### config.mk
export PLATFORM = asap7
export DESIGN_NAME = tff_bank_multimode
export DESIGN_NICKNAME = d
export VERILOG_FILES = /design/src/rtl/tff_bank_pkg.sv /design/src/rtl/tff_bank_sync.sv /design/src/rtl/tff_bank_multimode.sv
export SDC_FILE = /design/constraint.sdc
export NUM_CORES = 1
export LEC_CHECK = 0
export BUFFER_PORTS_ARGS = -buffer_cell BUFx2_ASAP7_75t_R
export CAP_MARGIN = 5
export CORE_ASPECT_RATIO = 1.2
export CORE_MARGIN = 1
export CORE_UTILIZATION = 54
export CORNER = TC
export CTS_CLUSTER_DIAMETER = 5
export DETAILED_ROUTE_END_ITERATION = 16
export PLACE_DENSITY = 0.81
export SYNTH_ARGS = -nofsm -noshare
export SYNTH_HDL_FRONTEND = slang
export SYNTH_SLANG_ARGS = --single-unit
export TNS_END_PERCENT = 5
### constraint.sdc
# times in ps, capacitances in fF
create_clock -name clk -period 350 [get_ports clk]
set_input_delay 35 -clock clk [delete_from_list [all_inputs] [get_ports clk]]
set_output_delay 35 -clock clk [all_outputs]
set_load 3 [all_outputs]
### src/rtl/tff_bank_pkg.sv
// tff_bank_pkg: shared mode encoding and the per-bit next-state function
// for the multimode flip-flop bank (tff_bank_multimode).
package tff_bank_pkg;

  // Runtime-selectable flip-flop behaviour, shared by every channel.
  typedef enum logic [1:0] {
    MODE_D  = 2'd0,
    MODE_T  = 2'd1,
    MODE_JK = 2'd2,
    MODE_SR = 2'd3
  } mode_e;

  // Next state of a single bit.
  //   a = D / T / J / S operand, b = K / R operand (unused in D and T).
  // SR with S=R=1 holds the bit; flagging that case is left to the caller.
  function automatic logic next_bit(input mode_e m, input logic q,
                                    input logic a, input logic b);
    logic nb;
    nb = q;
    case (m)
      MODE_D:  nb = a;
      MODE_T:  nb = q ^ a;
      MODE_JK: begin
        case ({a, b})
          2'b00:   nb = q;
          2'b01:   nb = 1'b0;
          2'b10:   nb = 1'b1;
          default: nb = ~q;
        endcase
      end
      MODE_SR: begin
        case ({a, b})
          2'b01:   nb = 1'b0;
          2'b10:   nb = 1'b1;
          default: nb = q;
        endcase
      end
      default: nb = q;
    endcase
    return nb;
  endfunction

endpackage : tff_bank_pkg

### src/rtl/tff_bank_sync.sv
// tff_bank_sync: WIDTH-bit two-flop synchroniser for the operand buses of
// tff_bank_multimode. Both stages reset to zero.
module tff_bank_sync #(
  parameter int WIDTH = 8
) (
  input  logic             clk,
  input  logic             rst,
  input  logic [WIDTH-1:0] d,
  output logic [WIDTH-1:0] q
);

  logic [WIDTH-1:0] stage1_reg;
  logic [WIDTH-1:0] stage2_reg;

  // Two back-to-back flops; the second stage feeds the update logic.
  always_ff @(posedge clk or posedge rst) begin
    if (rst) begin
      stage1_reg <= '0;
      stage2_reg <= '0;
    end else begin
      stage1_reg <= d;
      stage2_reg <= stage1_reg;
    end
  end

  assign q = stage2_reg;

endmodule : tff_bank_sync

### src/rtl/tff_bank_multimode.sv
// tff_bank_multimode: bank of WIDTH flip-flop channels sharing one runtime
// mode (D, T, JK, SR), with clock enable, guarded mode writes, sticky
// SR-illegal flag and a saturating change-event counter.
// Optional build macro: INPUT_SYNC_EN -- passes a_in/b_in through a
// two-flop synchroniser (operand-to-q latency becomes 3 edges).
module tff_bank_multimode
  import tff_bank_pkg::*;
#(
  parameter int               WIDTH      = 8,
  parameter int               CNT_W      = 8,
  parameter logic [WIDTH-1:0] RESET_VAL  = {WIDTH{1'b0}},
  parameter logic [1:0]       RESET_MODE = 2'd1
) (
  input  logic             clk,
  input  logic             rst,
  input  logic             en,
  input  logic             mode_we,
  input  logic [1:0]       mode_in,
  input  logic [WIDTH-1:0] a_in,
  input  logic [WIDTH-1:0] b_in,
  input  logic             err_clr,
  output logic [WIDTH-1:0] q,
  output logic [WIDTH-1:0] q_n,
  output logic [1:0]       mode,
  output logic             chg,
  output logic [CNT_W-1:0] chg_cnt,
  output logic             sr_err
);

  // Operands as seen by the update logic (direct or synchronised).
  logic [WIDTH-1:0] a_op;
  logic [WIDTH-1:0] b_op;

  // State registers.
  logic [WIDTH-1:0] q_reg;
  mode_e            mode_reg;
  logic             chg_reg;
  logic [CNT_W-1:0] chg_cnt_reg;
  logic             sr_err_reg;
  logic             run_reg;

  // Next-state terms.
  logic [WIDTH-1:0] q_next;
  logic             changed;
  logic             sr_hit;
  logic             active_edge;
  logic             cnt_sat;

`ifdef INPUT_SYNC_EN
  tff_bank_sync #(.WIDTH(WIDTH)) u_sync_a (
    .clk (clk),
    .rst (rst),
    .d   (a_in),
    .q   (a_op)
  );

  tff_bank_sync #(.WIDTH(WIDTH)) u_sync_b (
    .clk (clk),
    .rst (rst),
    .d   (b_in),
    .q   (b_op)
  );
`else
  assign a_op = a_in;
  assign b_op = b_in;
`endif

  // Per-channel next state; all channels share the current mode.
  for (genvar gi = 0; gi < WIDTH; gi++) begin : g_chan
    assign q_next[gi] = next_bit(mode_reg, q_reg[gi], a_op[gi], b_op[gi]);
  end

  assign changed     = (q_next != q_reg);
  assign sr_hit      = (mode_reg == MODE_SR) && (|(a_op & b_op));
  assign active_edge = run_reg && en && !mode_we;
  assign cnt_sat     = (chg_cnt_reg == {CNT_W{1'b1}});

  // Reset is applied asynchronously; the first edge after release only
  // arms run_reg so that no update happens on the releasing cycle.
  always_ff @(posedge clk or posedge rst) begin
    if (rst) begin
      run_reg <= 1'b0;
    end else begin
      run_reg <= 1'b1;
    end
  end

  // Flip-flop state, mode register, change pulse and change counter.
  always_ff @(posedge clk or posedge rst) begin
    if (rst) begin
      q_reg       <= RESET_VAL;
      mode_reg    <= mode_e'(RESET_MODE);
      chg_reg     <= 1'b0;
      chg_cnt_reg <= '0;
    end else if (run_reg) begin
      if (mode_we) begin
        // Mode writes take priority over en and hold q for that edge.
        mode_reg <= mode_e'(mode_in);
        chg_reg  <= 1'b0;
      end else if (en) begin
        q_reg   <= q_next;
        chg_reg <= changed;
        if (changed && !cnt_sat) begin
          chg_cnt_reg <= chg_cnt_reg + CNT_W'(1);
        end
      end else begin
        chg_reg <= 1'b0;
      end
    end
  end

  // Sticky S=R=1 flag; a new hit wins over a simultaneous clear.
  always_ff @(posedge clk or posedge rst) begin
    if (rst) begin
      sr_err_reg <= 1'b0;
    end else if (run_reg) begin
      if (active_edge && sr_hit) begin
        sr_err_reg <= 1'b1;
      end else if (err_clr) begin
        sr_err_reg <= 1'b0;
      end
    end
  end

  assign q       = q_reg;
  assign q_n     = ~q_reg;
  assign mode    = mode_reg;
  assign chg     = chg_reg;
  assign chg_cnt = chg_cnt_reg;
  assign sr_err  = sr_err_reg;

endmodule : tff_bank_multimode

**Yosys cells after proc, flatten, opt, wreduce, memory -nomap -nowiden**

Cells that the tools add are included.

- Reductions and logical operators: 22
- Eq/ne operators: 21
- $add $sub $neg: 1
- Mux-type cells: 28
- Bitwise gates (word level): 19

Operator list:

| cell | number |
|---|---|
| case mux 1 bit (4 select lines) | 8 |
| case mux 1 bit (3 select lines) | 8 |
| == test 2 bit (second input constant) | 10 |
| == test 2 x 1 -> 1 bit (second input constant) | 9 |
| logical NOT 2 bit | 9 |
| case mux 1 bit (2 select lines) | 8 |
| NOT 1 bit | 9 |
| adder 8 x 1 -> 8 bit (second input constant) | 1 |
| AND 8 bit | 1 |
| == test 8 bit (second input constant) | 1 |
| != test 8 bit | 1 |
| NOT 8 bit | 1 |
| OR reduction 8 bit | 1 |
| bitwise XOR 1 bit | 8 |
| logical AND 1 bit | 5 |
| 2-to-1 mux 1 bit | 4 |
| AND reduction 2 bit | 2 |
| AND reduction 4 bit | 1 |
| AND reduction 3 bit | 1 |
| logical NOT 1 bit | 2 |
| nonzero test 2 bit | 1 |

- Input bits: 23
- Bits in registers: 21
- Output and inout bits: 28
- Logic and storage cells: 97

**Longest topological paths before layout**

Gate-level depths: netlist of run 1.

- Depth after elaboration: 6
- Gate-level depth with buffers: 10
- Mapped depth without buffers: 7

**Worst setup path before layout of run 1**

No wires, ideal clock.

- Path kind: flip-flop to flip-flop
- From: register mode_reg[0], in the netlist mode[0]
- To: register chg_cnt_reg[2], in the netlist chg_cnt[2]
- Data arrival time: 309.6 ps
- Setup time: 27.8 ps
- Setup slack: 12.6 ps
- Cell stages (with the launch flop): 9
- Clock period less this slack: 337.4 ps
- Data required time: 322.2 ps
- Buffers on the path: 2
- Cell sequence: DFFASRHQNx1 -> BUFx6f -> OR4x1 -> OA211x2 -> AO32x1 -> OR5x1 -> BUFx3 -> AND5x1 -> XNOR2x1

- Cells in the longest elaborated chain, start to end: 5
- Elaborated cells on any way between the ends: 15
- Classes of those cells: eq/ne (4); mux (8); reduce/logical (3)

Ends and longest elaborated chain:

| element | RTL line | RTL |
|---|---|---|
| from (decl) | tff_bank_multimode.sv:36 | `mode_e mode_reg;` |
| from (signal assigned) | tff_bank_multimode.sv:92 | `mode_reg <= mode_e'(RESET_MODE);` |
| from (signal assigned) | tff_bank_multimode.sv:98 | `mode_reg <= mode_e'(mode_in);` |
| == test 2 bit, or another cell as far along | tff_bank_pkg.sv:20 | `case (m)` |
| case mux 1 bit (4 select lines) | tff_bank_pkg.sv:20 |  |
| != test 8 bit (*) | tff_bank_multimode.sv:73 | `assign changed = (q_next != q_reg);` |
| logical AND 1 bit (*) | tff_bank_multimode.sv:103 | `if (changed && !cnt_sat) begin` |
| AND reduction 4 bit (no line) (*) | n/a |  |
| to (signal assigned) | tff_bank_multimode.sv:104 | `chg_cnt_reg <= chg_cnt_reg + CNT_W'(1);` |
| to (decl) | tff_bank_multimode.sv:38 | `logic [CNT_W-1:0] chg_cnt_reg;` |

Every way passes the cells marked *; elsewhere a longest branch is shown, timed or not.
A chain may end at the register's enable or synchronous reset.

**Worst setup path after layout of run 1**

Ends and elaborated chain as after synthesis.

==> summary.txt, run 1 <==
Cells and area
  • Share of cells above drive strength 1: 0.340
  • Layout Nets: 318
  • Layout area overhead: 26.1%
  • Fin cells: 348
  • N_diodes: 0
  • Most common cell after layout, fill and taps aside: BUFx2
  • Final core utilization: 0.714
  • Most frequent cells in the layout: 54 x BUFx2, 37 x AO21x1, 36 x INVx1, 22 x TIEHIx1, 21 x DFFASRHQNx1

Die
  • Die area: 79.6 sq um
  • I/O Pins: 51
  • Core Rows: 27
  • Die height: 9.58 um
  • Core Region: 45.7 sq um
  • Initial Util: 0.566
  • Overall die width: 8.31 um

Synth
  • Main synth FF type: DFFASRHQNx1
  • Mapped Area: 25.8 sq um
  • Synthesis warning total: 1
  • Yosys cell types: 28
  • Sequential area share after synthesis: 0.308
  • Post-synthesis simple-gate area fraction: 0.203
  • Compound-Gate Fraction of Synth Area: 0.314
  • Adder-cell share of the synthesized area: 0
  • Combinational family with the most area after synthesis: compound AO/OA/AOI/OAI gates
  • Syn Inst Count: 216
  • Mean Syn Cell Area: 0.120 sq um
  • #FFs+latches synth: 21
  • Xor and xnor area share after synthesis: 0.0722
  • Asr flop ratio synth: 1.00

Setup path
  • WP data arrival: 379 ps
  • Critical Path RT: 379 ps
  • Critical path class: register to register
  • R2R cell count: 8
  • Startpoint Class: register
  • Crit Path Max Fanout: 25
  • Reg2reg start: mode[0]
  • Crit. End Element: register
  • Reg2reg setup slack: -0.1 ps
  • Reg-to-Reg End: chg_cnt[2]

Pwr
  • Sw Ratio: 0.417
  • Logic pwr share: 0.562
  • Sequential Power Share: 0.317
  • Leak pwr: 24.4 nW
  • VDD IR-drop max: 1.88 mV
  • Clk pwr share: 0.121
  • Pwr Total: 0.283 mW
  • P per Cell Area: 8680 mW/mm^2
  • P_int: 0.165 mW
  • Net load switching power: 0.118 mW

Placement
  • Worst slack, placed: -0.722 ps
  • Post-Place Cells: 343
  • Hpwl dp: 441 um
  • RePlAce Congestion: 0.517
  • Port bufs: 50

Min path
  • Hold path endpoint: mode[0]
  • Hold path cells: 2
  • Min-delay src: mode_in[0]
  • Class of the worst hold path: input port to register

STA
  • Worst-Margin Slew: 189 ps
  • Worst hold slack: 1.50 ps
  • Slew HR: 0.411
  • Max Freq: 2860 MHz
  • Crit share post-route: 1.00
  • RSZ-0062 raised after global routing: true
  • Pins over their slew limit: 0
  • # setup viols final: 1
  • Final WS setup: -0.120 ps
  • Minimum clock period: 350 ps
  • Worst Clk Skew: 5.21 ps
  • Final hold vios: 0

Detailed routing
  • Routed Antenna Nets: 0
  • DRC viols: 0
  • Via count: 2,285
  • Starting DRT DRC Count: 70
  • Vias per cell: 6.57
  • Total Routed Length: 577 um
  • Wire length per cell: 1.66 um
  • Drt pass-1 iters: 2

CTS
  • Maximum clock path buffer count: 2
  • Post-CTS setup buffers: 0
  • Clock Latency Late Sink: 49 ps
  • CTS Buf Count: 3
  • CTS tree: done
  • Reg clk slew, reported paths: 39 ps
  • Clk root buf: BUFx2
  • Clk sinks: 21
  • H-tree levels: 1
  • # hold bufs at CTS: 0

Global routing
  • Gr ovfl total: 0
  • First-pass GRT wire length: 903 um
  • Total track usage: 0.0895
  • Largest net degree at the start of global routing: 25
  • Vias in the first global route: 2,063

Job
  • Max-cap violation count: 0

Outcome
  • Status: finished, violations left
  • Failing checks: negative setup slack
## metrics by stage
step	setup TNS, ps	cell area, sq um
after floorplan	0	26.8
after global placement	0	32.2
after detailed placement	-0.722	32.2
after CTS	0	32.5
after global routing	-10.8	32.6
final	-0.120	32.6
## logic make-up after synthesis
kind of cell              Yosys count
other                               1
buffers and inverters              47
AOI/OAI and AO/OA                  80
xor gates and xnor gates           11
and+or+nand+nor                    56
DFF                                21
## critical path, stage by stage, from the launching register on
cell and delay, ps:
DFFASRHQNx1 72, BUFx6f 33, XOR2x2 32, AND2x2 19
OA21x2 22, AO221x1 30, OR5x2 69, AND5x1 37
XNOR2x1 12
## cell type report
type	count	area, sq um
clock buffers	4	0.292
fillers	281	13.1
inverters	36	1.57
multi-input cells	148	15.3
flip-flops and latches	21	7.96
well taps	54	1.57
tie cells	22	0.962
repair buffers	63	4.90
## power by group through the flow
stage / clock network, mW / logic (mW) / registers (mW)
2_1_floorplan: 0 / 0.108 / 0.0995
3_3_place_gp: 0 / 0.158 / 0.0921
3_5_place_dp: 0 / 0.158 / 0.0922
4_1_cts: 0.0346 / 0.159 / 0.0898
5_1_grt: 0.0360 / 0.166 / 0.0912
6_report: 0.0341 / 0.159 / 0.0897
## repair_timing
item	4_1_cts	5_1_grt
endpoints found under the setup margin	2	8
cloned	0	1
pin swaps	1	1
gates resized for setup	0	1
## per-layer routing
metal | routed length, um | share of wire | track usage
M7 | 0 | 0 | 0
M6 | 0 | 0 | 0
M5 | 25 | 0.043 | 0.0283
M4 | 68 | 0.12 | 0.0322
M3 | 281 | 0.49 | 0.179
M2 | 200 | 0.35 | 0.198
## cell usage after synthesis, drive strengths merged (3+ instances only)
master / number / area share
AO21: 37 / 0.13
OR2: 3 / 0.010
NAND2: 11 / 0.037
OA21: 16 / 0.063
AO32: 4 / 0.018
BUF: 11 / 0.040
OAI21: 5 / 0.023
AOI21: 6 / 0.027
OA211: 7 / 0.032
DFFASRHQN: 21 / 0.31
OR3: 12 / 0.041
XOR2: 4 / 0.025
AND4: 4 / 0.016
AND5: 3 / 0.014
INV: 36 / 0.061
AND3: 15 / 0.051
AO22: 4 / 0.020
OR4: 3 / 0.012
XNOR2: 7 / 0.047
## worst max path at each step
stage	start	to
finish	mode[0]	chg_cnt[2]
global route	mode[0]	chg_cnt[2]
CTS	mode[0]	chg_cnt[2]
detailed placement	mode[0]	chg_cnt[2]
global placement	mode[0]	chg_cnt[2]
floorplan	mode[0]	chg_cnt[2]
Power figures use the tool's default switching activity.
==> inputs of run 2 (changes only) <==
CORE_UTILIZATION = 56   (was 54)
CTS_BUF_LIST = BUFx2_ASAP7_75t_R   (was not set)
PLACE_DENSITY = 0.84   (was 0.81)
==> run 2 against run 1 <==
Against the previous run: the run still ends with negative setup slack unresolved; sequential cell count stayed put; die area is 2.8% lower; total power is 1.3% higher; combinational power is 3% higher; critical path type unchanged; largest cell class unchanged.
==> summary.txt, run 2 (synthesized netlist as in run 1, its figures left out) <==
Pwr
  • VDD IR-drop max: 1.86 mV (-0.69%)
  • P per Cell Area: 8650 mW/mm^2 (-0.30%)
  • Pwr Total: 0.287 mW (+1.3%)
  • Leak pwr: 25.1 nW (+2.7%)

Min path
  • Class of the worst hold path: input port to register
  • Min-delay src: err_clr

Die
  • Overall die width: 8.20 um (-1.4%)
  • Die height: 9.44 um (-1.4%)
  • Die area: 77.4 sq um (-2.8%)
  • I/O Pins: 51 (unchanged)
  • Core Region: 44.9 sq um (-1.7%)
  • Core Rows: 27 (unchanged)
  • Initial Util: 0.576 (+0.00993)

STA
  • Minimum clock period: 350 ps (-0.0648 ps)
  • Max Freq: 2860 MHz (about the same)
  • Worst Clk Skew: 4.65 ps (-0.560 ps)
  • Worst-Margin Slew: 120 ps (-68.2 ps)
  • Crit share post-route: 1.00 (about the same)
  • Slew HR: 0.624 (+0.213)
  • Final WS setup: -0.0551 ps (+0.0648 ps)
  • Worst hold slack: 3.43 ps (+1.93 ps)
  • Final hold vios: 0 (unchanged)
  • Pins over their slew limit: 0 (unchanged)
  • RSZ-0062 raised after global routing: true
  • # setup viols final: 1 (unchanged)

Detailed routing
  • Starting DRT DRC Count: 46 (-34%)
  • Routed Antenna Nets: 0 (unchanged)
  • Drt pass-1 iters: 2 (unchanged)
  • DRC viols: 0 (unchanged)
  • Wire length on M2: 188 um (-6.0%)
  • Via count: 2,320 (+1.5%)
  • Vias per cell: 6.63 (+0.95%)
  • Routed wl M4: 77 um (+13%)
  • DR WL M3: 289 um (+2.8%)
  • Total Routed Length: 580 um (+0.52%)
  • Wire length per cell: 1.66 um (about the same)

Setup path
  • Crit path cell chain: BUFx6f > OR4x1 > OA211x2 > AO32x1 > OR5x2 > AND5x2 > XNOR2x1
  • CP bufs+invs: 1 (unchanged)
  • Crit Path Max Fanout: 8 (-68%)
  • Slowest cell delay on critical path: 80 ps (+8 ps)
  • Worst path top cell family by delay: simple AND/OR/NAND/NOR gates
  • WP data arrival: 380 ps (about the same)
  • Crit. End Element: register
  • CP max stage cell: DFFASRHQNx1
  • Startpoint Class: register
  • Critical Path RT: 380 ps (about the same)
  • Critical path class: register to register
  • Reg2reg setup slack: -0.06 ps (about the same)
  • Reg2reg start: mode[0]
  • Beginning of the critical path: mode[0]

Cells and area
  • Layout area overhead: 28.2%
  • Most common cell after layout, fill and taps aside: BUFx2
  • Fill count: 254 (-9.6%)
  • Share of cells above drive strength 1: 0.351 (+0.0112)
  • Most frequent cells in the layout: 54 x BUFx2, 37 x AO21x1, 36 x INVx1, 22 x TIEHIx1, 21 x DFFASRHQNx1
  • Layout Nets: 320 (+0.63%)
  • N_diodes: 0 (unchanged)

CTS
  • H-tree levels: 1 (unchanged)
  • Clk root buf: BUFx2
  • Maximum clock path buffer count: 2 (unchanged)
  • CTS Buf Count: 3 (unchanged)
  • Clk sinks: 21 (unchanged)
  • CTS tree: done
  • Clock Latency Late Sink: 49 ps (about the same)
  • Reg clk slew, reported paths: 40 ps (about the same)

Global routing
  • Vias in the first global route: 2,083 (+0.97%)
  • First-pass GRT wire length: 921 um (+2.0%)
  • Gr ovfl total: 0 (unchanged)
  • Total track usage: 0.0923 (+0.00279)
  • Largest net degree at the start of global routing: 20 (-20%)

Placement
  • RePlAce Congestion: 0.508 (-1.7%)
  • Hpwl dp: 447 um (+1.5%)
  • Port bufs: 50 (unchanged)

Job
  • Max-cap violation count: 0 (unchanged)

Outcome
  • Failing checks: negative setup slack
  • Status: finished, violations left
## run 2: cell count changes in the layout (fill, tap and decap cells not counted)
cell	before	now
BUFx6f	2	5
AND5x1	3	2
AND5x2	0	1
BUFx3	11	10
INVx4	0	1
NOR2x1	2	1
## run 2: timing repair
| action | in CTS | in global routing |
|---|---|---|
| endpoints found under the hold margin | 0 | 1 |
| pin swaps | 4 | 3 |
| gates resized for setup | 1 | 5 |
| hold buffers | 0 | 1 |
| setup buffers | 1 | 2 |
| setup endpoints to repair | 1 | 9 |
## run 2: metrics by stage
step	std cells	cell area (sq um)	TNS (ps)	utilization	setup WS [ps]
after floorplan	237	26.8	0	-	12.6
after CTS	347	32.6	0	0.726	0.0311
after detailed placement	342	32.2	0	0.717	1.18
final	350	33.1	-0.0551	0.738	-0.0551
after global routing	350	33.1	-17.1	0.738	-5.77
after global placement	342	32.2	0	0.717	5.10
## run 2: worst paths after layout
kind / end / cells past startpoint
setup reg to reg: chg_cnt[5] / 7
max in group asynchronous: chg_cnt[6] / 3
min in group asynchronous: q[7] / 2
hold reg to reg: chg_cnt[5] / 1
setup / recovery: chg_cnt[5] / 7
hold / removal: sr_err / 3
## run 2: area by class of cell
class	instances	area (sq um)	area share
tie	22	0.962	0.0291
timing repair buffer	66	5.32	0.161
inverter	36	1.57	0.0476
multi-input combinational	147	15.4	0.465
sequential	21	7.96	0.240
clock buffer	3	0.219	0.00661
clock inverter	1	0.0875	0.00264
tap	54	1.57	0.0476
## run 2: worst min-delay path, stage by stage
cell,delay (ps)
BUFx2,13
NAND2x1,6
AO32x1,19
## run 2: power by group
| group | switching, mW | internal [mW] | total, mW |
|---|---|---|---|
| Clock | 0.0238 | 0.0103 | 0.0341 |
| Sequential | 0.0144 | 0.0755 | 0.0899 |
| Combinational | 0.0826 | 0.0799 | 0.163 |
## run 2: routing by layer
metal  track usage  share of wire
M2           0.197           0.32
M3           0.191           0.50
M4          0.0321           0.13
M5          0.0291          0.041
M6               0              0
M7               0              0
